===== src/rtl/dm_pkg.sv =====
// dm_byte shared definitions: DMOp codes, FSM states, lane helpers.
// Optional build macro used by dm_byte: DM_MISALIGN_TRAP_EN.
package dm_pkg;

  localparam int BYTE_W = 8;
  localparam int HALF_W = 16;
  localparam int WORD_W = 32;

  localparam logic [2:0] OP_B  = 3'b000;
  localparam logic [2:0] OP_H  = 3'b001;
  localparam logic [2:0] OP_W  = 3'b010;
  localparam logic [2:0] OP_BU = 3'b100;
  localparam logic [2:0] OP_HU = 3'b101;

  localparam logic [0:0] CLEAR = 1'b0;
  localparam logic [0:0] IDLE  = 1'b1;

  function automatic logic is_half(input logic [2:0] op);
    return (op == OP_H) || (op == OP_HU);
  endfunction

  function automatic logic is_store(input logic [2:0] op);
    return (op == OP_B) || (op == OP_H) || (op == OP_W);
  endfunction

  function automatic logic [3:0] lane_be(
    input logic [2:0] op,
    input logic [1:0] lane
  );
    logic [3:0] be;
    be = 4'b0000;
    case (op)
      OP_B:    be = 4'b0001 << lane;
      OP_H:    be = 4'b0011 << {lane[1], 1'b0};
      OP_W:    be = 4'b1111;
      default: be = 4'b0000;
    endcase
    return be;
  endfunction

endpackage


===== src/rtl/dm_byte_ext.sv =====
// dm_ext: lane extract and sign/zero extension of a raw memory word.
// Purely combinational; reserved DMOp codes yield zero.
module dm_ext
  import dm_pkg::*;
(
  input  logic [1:0]        lane,
  input  logic [2:0]        op,
  input  logic [WORD_W-1:0] word,
  output logic [WORD_W-1:0] data
);

  logic [BYTE_W-1:0] b;
  logic [HALF_W-1:0] h;

  always_comb begin
    b    = word[{lane, 3'b000} +: BYTE_W];
    h    = lane[1] ? word[31:16] : word[15:0];
    data = '0;
    case (op)
      OP_B:    data = {{24{b[7]}}, b};
      OP_H:    data = {{16{h[15]}}, h};
      OP_W:    data = word;
      OP_BU:   data = {24'd0, b};
      OP_HU:   data = {16'd0, h};
      default: data = '0;
    endcase
  end

endmodule


===== src/rtl/dm_byte.sv =====
// Byte-addressable data memory with post-reset clear sweep.
// Build macro DM_MISALIGN_TRAP_EN enables misalignment trapping.
module dm_byte
  import dm_pkg::*;
#(
  parameter int ADDR_W = 6
) (
  input  logic              Clk,
  input  logic              Reset,
  input  logic [ADDR_W+1:0] Ad,
  input  logic [31:0]       WrData,
  input  logic              DMWr,
  input  logic              DMRd,
  input  logic [2:0]        DMOp,
  output logic [31:0]       DM,
  output logic              RdValid,
`ifdef DM_MISALIGN_TRAP_EN
  output logic              Misalign,
`endif
  output logic              Busy
);

  logic [WORD_W-1:0] mem [2**ADDR_W];

  logic [0:0]        state;
  logic [ADDR_W-1:0] cnt;
  logic [ADDR_W-1:0] widx;
  logic [1:0]        lane;
  logic              mis;
  logic              idle;
  logic              st_ok;
  logic              ld_ok;
  logic [3:0]        be;
  logic [31:0]       wd;
  logic [31:0]       ld_data;

  assign widx = Ad[ADDR_W+1:2];
  assign idle = (state == IDLE);
  assign Busy = (state == CLEAR);

  // Without trapping, offending low bits are dropped so access stays aligned.
  always_comb begin
    lane = Ad[1:0];
    mis  = 1'b0;
`ifdef DM_MISALIGN_TRAP_EN
    mis = (is_half(DMOp) && Ad[0]) ||
          ((DMOp == OP_W) && (Ad[1:0] != 2'b00));
`else
    if (DMOp == OP_W) lane = 2'b00;
    else if (is_half(DMOp)) lane[0] = 1'b0;
`endif
  end

  assign st_ok = idle && DMWr && is_store(DMOp) && !mis;
  assign ld_ok = idle && DMRd && !DMWr && !mis;
  assign be    = lane_be(DMOp, lane);
  assign wd    = WrData << {lane, 3'b000};

  dm_ext u_ext (
    .lane (lane),
    .op   (DMOp),
    .word (mem[widx]),
    .data (ld_data)
  );

  always_ff @(posedge Clk) begin
    if (state == CLEAR) begin
      mem[cnt] <= '0;
    end else if (st_ok) begin
      for (int i = 0; i < 4; i++) begin
        if (be[i]) mem[widx][i*8 +: 8] <= wd[i*8 +: 8];
      end
    end
  end

  always_ff @(posedge Clk or posedge Reset) begin
    if (Reset) begin
      state   <= CLEAR;
      cnt     <= '0;
      DM      <= '0;
      RdValid <= 1'b0;
    end else begin
      if (state == CLEAR) begin
        cnt <= cnt + 1'b1;
        if (cnt == '1) state <= IDLE;
      end
      RdValid <= ld_ok;
      if (ld_ok) DM <= ld_data;
    end
  end

`ifdef DM_MISALIGN_TRAP_EN
  always_ff @(posedge Clk or posedge Reset) begin
    if (Reset) Misalign <= 1'b0;
    else       Misalign <= idle && (DMWr || DMRd) && mis;
  end
`endif

endmodule


===== config.mk =====
export PLATFORM = asap7
export DESIGN_NAME = dm_byte
export DESIGN_NICKNAME = d
export VERILOG_FILES = /design/src/rtl/dm_pkg.sv /design/src/rtl/dm_byte_ext.sv /design/src/rtl/dm_byte.sv
export SDC_FILE = /design/constraint.sdc
export NUM_CORES = 2
export LEC_CHECK = 0
export ABC_AREA = 0
export BUFFER_PORTS_ARGS = -buffer_cell BUFx2_ASAP7_75t_R
export CORE_ASPECT_RATIO = 0.7
export CORE_MARGIN = 1.2
export CORE_UTILIZATION = 29
export CORNER = WC
export CTS_BUF_LIST = BUFx4_ASAP7_75t_R BUFx8_ASAP7_75t_R
export CTS_CLUSTER_SIZE = 28
export DETAILED_ROUTE_END_ITERATION = 8
export SYNTH_ARGS = -nofsm -noshare
export SYNTH_HDL_FRONTEND = slang
export SYNTH_SLANG_ARGS = --single-unit

===== constraint.sdc =====
# times in ps, capacitances in fF
create_clock -name Clk -period 826 [get_ports Clk]
set_input_delay 41.3 -clock Clk [delete_from_list [all_inputs] [get_ports Clk]]
set_output_delay 41.3 -clock Clk [all_outputs]
set_load 2 [all_outputs]

==> results.cfg <==
[pwr]
total_power_mw = 4.63
power_frac_clock_pct = 41.4
power_density_nw_per_um2 = 3080
p_comb_share_pct = 7.8
peakVddDrop_mv = 1.21
power.internal_mw = 3.57
p_sw_share_pct = 22.3
p_leak_nw = 19800
power.share.sequential_pct = 50.8
p_switching_mw = 1.03

[sta]
slew_viol_final = 0
worst-slew-pin-transition_ps = 261
whs_ps = 18.0
maxSlewHeadroom_pct = 18.6
fmax_mhz = 1240
fin_crit_sh_pct = 97.4
skew_ps = 17.9
hold_violations = 0
rsz0062_at_grt = false
setup_violations = 0
tns_ps = 0
fin_crit_ps = 804
fin_ws_ps = 21.7

[worst_setup_path]
required_ps = 1010
arrival_ps = 988
cp_max_fo = 16
critical_path_class = reg2reg
r2r_cells = 9
cp-end-kind = flip-flop
start_kind = flip-flop
critPathCapture = mem[57][9]
r2r-end = mem[57][9]
startpoint = idle
rr_startpoint = idle
rrSetupSlack_ps = 22

[synthesis]
synth.yosys.seq_area_share_pct = 42.0
synth.area.top_cells = DFFHQNx1 (41%), AO21x1 (16%), NOR2x1 (12%)
syn-cell-area_sq_um = 1460
synth_flop_cell = DFFHQNx1
ys_warn_count = 1
synth-seq-cells = 2088
synthCells = 11600
synth.top_cell.area_share_pct = 41.0
syn-mean-instance-area_sq_um = 0.126
yosysMostFrequentCell = AO21x1
async_reset_ff_share_pct = 1.92
synth_commonest_cells = AO21x1 (2,682), DFFHQNx1 (2,048), NOR2x1 (2,027)
yosys.cell_types.count = 47
synth_area_leader_cell = DFFHQNx1

[clock_tree]
postCtsResizedCells = 0
clk_pin_slew_ps = 25
cts_tree = built
htree_num_levels = 4
clock_latency_ps = 195
clock_path_buffers = 4
numCtsBuffers = 233
cts-root-buf = BUFx8
postCtsSetupRepairBufs = 0
cts_sinks = 2088

[min_path]
hp-class = in2reg
min_path_cells = 5

[routing]
drt-pass1-iter-count = 4
routedWlPerCell_um = 3.20
drc = 0
postRouteAntennaNets = 0
routed-via-count = 102000
routed_wl_mm = 39.3
drtIter0Drc = 2690
via_per_inst = 8.35

[layout]
area_delta_synth_final_pct = 2.91
final_cell_count_no_fill = 12300
multiInputGateArea_sq_um = 721
antennaDiodeCount = 0
nFillCells = 22400
stdcell_area_sq_um = 1500
area.sequential_sq_um = 612
final_nets = 11400
post-route-util_pct = 30.0
drive_gt1_share_pct = 22.1

[place]
placed_cell_area_sq_um = 1440
post-place-cells = 11800
place_congestion = 0.578
place.detailed.hpwl_mm = 25.9
place.port_buffers = 80
place_ws_ps = 38.9

[job]
maxCapViolations = 0

[global_routing]
track_usage_pct = 8.37
grt_max_degree = 82
grt_pass1_vias = 84100
grt_overflow = 0
grt_pass1_wl_mm = 55.4

[die]
ios = 81
core_sq_um = 5010
rows = 219
die_y_um = 61.7
die_w_um = 87.2
initial_core_util_pct = 29.1
dieArea_sq_um = 5380

[status]
status = finished, final reports clean
## logic make-up (layout without fill, tap and decap cells)
logic type,Yosys count,in the layout,share of synthesized area [%]
AOI/OAI and AO/OA,3804,3804,25.5
xor gates and xnor gates,4,4,0.0440
buffers and inverters,1754,1602,8.58
DFF,2088,2088,42.0
other,1,40,0.00300
and+or+nand+nor,3955,3955,23.9
## worst min path at each step
stage	slack, ps	to	startpoint
floorplan	94	mem[49][3]	mem[49][3]
global placement	96	mem[49][3]	mem[49][3]
detailed placement	97	mem[16][4]	mem[16][4]
CTS	0.09	mem[44][11]	WrData[11]
global route	4	mem[61][20]	WrData[20]
finish	18	mem[37][2]	WrData[2]
## power groups by stage
| stage | logic (mW) | clock network [mW] | registers (mW) |
|---|---|---|---|
| 2_1_floorplan | 0.276 | 0 | 2.43 |
| 3_3_place_gp | 0.352 | 0 | 2.43 |
| 3_5_place_dp | 0.352 | 0 | 2.43 |
| 4_1_cts | 0.356 | 1.92 | 2.35 |
| 5_1_grt | 0.372 | 2.01 | 2.35 |
| 6_report | 0.360 | 1.92 | 2.35 |
## critical path, cell delays in order, from the launching register on
cell	delay, ps
DFFASRHQNx1	125
INVx1	33
AND4x1	93
NAND2x1	36
OA21x2	49
NOR3x1	120
BUFx2	88
AND3x1	145
NOR2x1	49
AO21x1	41
## cell type report
type                    instances  share of cell area (%)
flip-flops and latches       2088                    40.8
clock buffers                 389                    4.01
multi-input cells            7763                    48.0
tie cells                      40                   0.117
well taps                     769                    1.49
inverters                     569                    1.68
repair buffers                633                    3.80
clock inverters                11                  0.0486
## repair_timing
action | in CTS | in global routing
hold buffers | 51 | 0
endpoints found under the setup margin | 0 | 0
hold endpoints to repair | 411 | 0
## sequential cells by signal, indices dropped and copies added, names as in the netlist
register / count
cnt: 6
idle: 1
mem: 2048
DM: 32
RdValid: 1
## layer usage
layer | vias to the layer above | track usage (%) | wire (um)
M7 | - | 0 | 0
M3 | 6408 | 14.1 | 15900
M4 | 529 | 3.48 | 5540
M2 | 57400 | 22.8 | 17200
M1 | 38000 | - | -
M6 | 0 | 0 | 8
M5 | 8 | 0.916 | 625
## placed cells by master (no fill, tap or decap), drive strengths merged
master / instances
AND2: 589
OR4: 29
AO33: 16
BUF: 1022
AO31: 2
NOR2: 2028
AND4: 10
AOI221: 4
OA221: 2
AO21: 2682
XNOR2: 2
INV: 580
OA21: 104
OA33: 10
OR3: 197
AOI22: 1
NAND3: 2
NOR3: 7
TIEHI: 40
OR2: 106
OA211: 626
OA22: 26
AO221: 66
OR5: 1
NAND2: 669
XOR2: 2
AO32: 12
AND3: 315
AOI211: 43
AO211: 2
AND5: 2
DFFASRHQN: 40
OAI22: 29
OAI21: 91
DFFHQN: 2048
AOI21: 88
(Power assumes the default switching activity.)
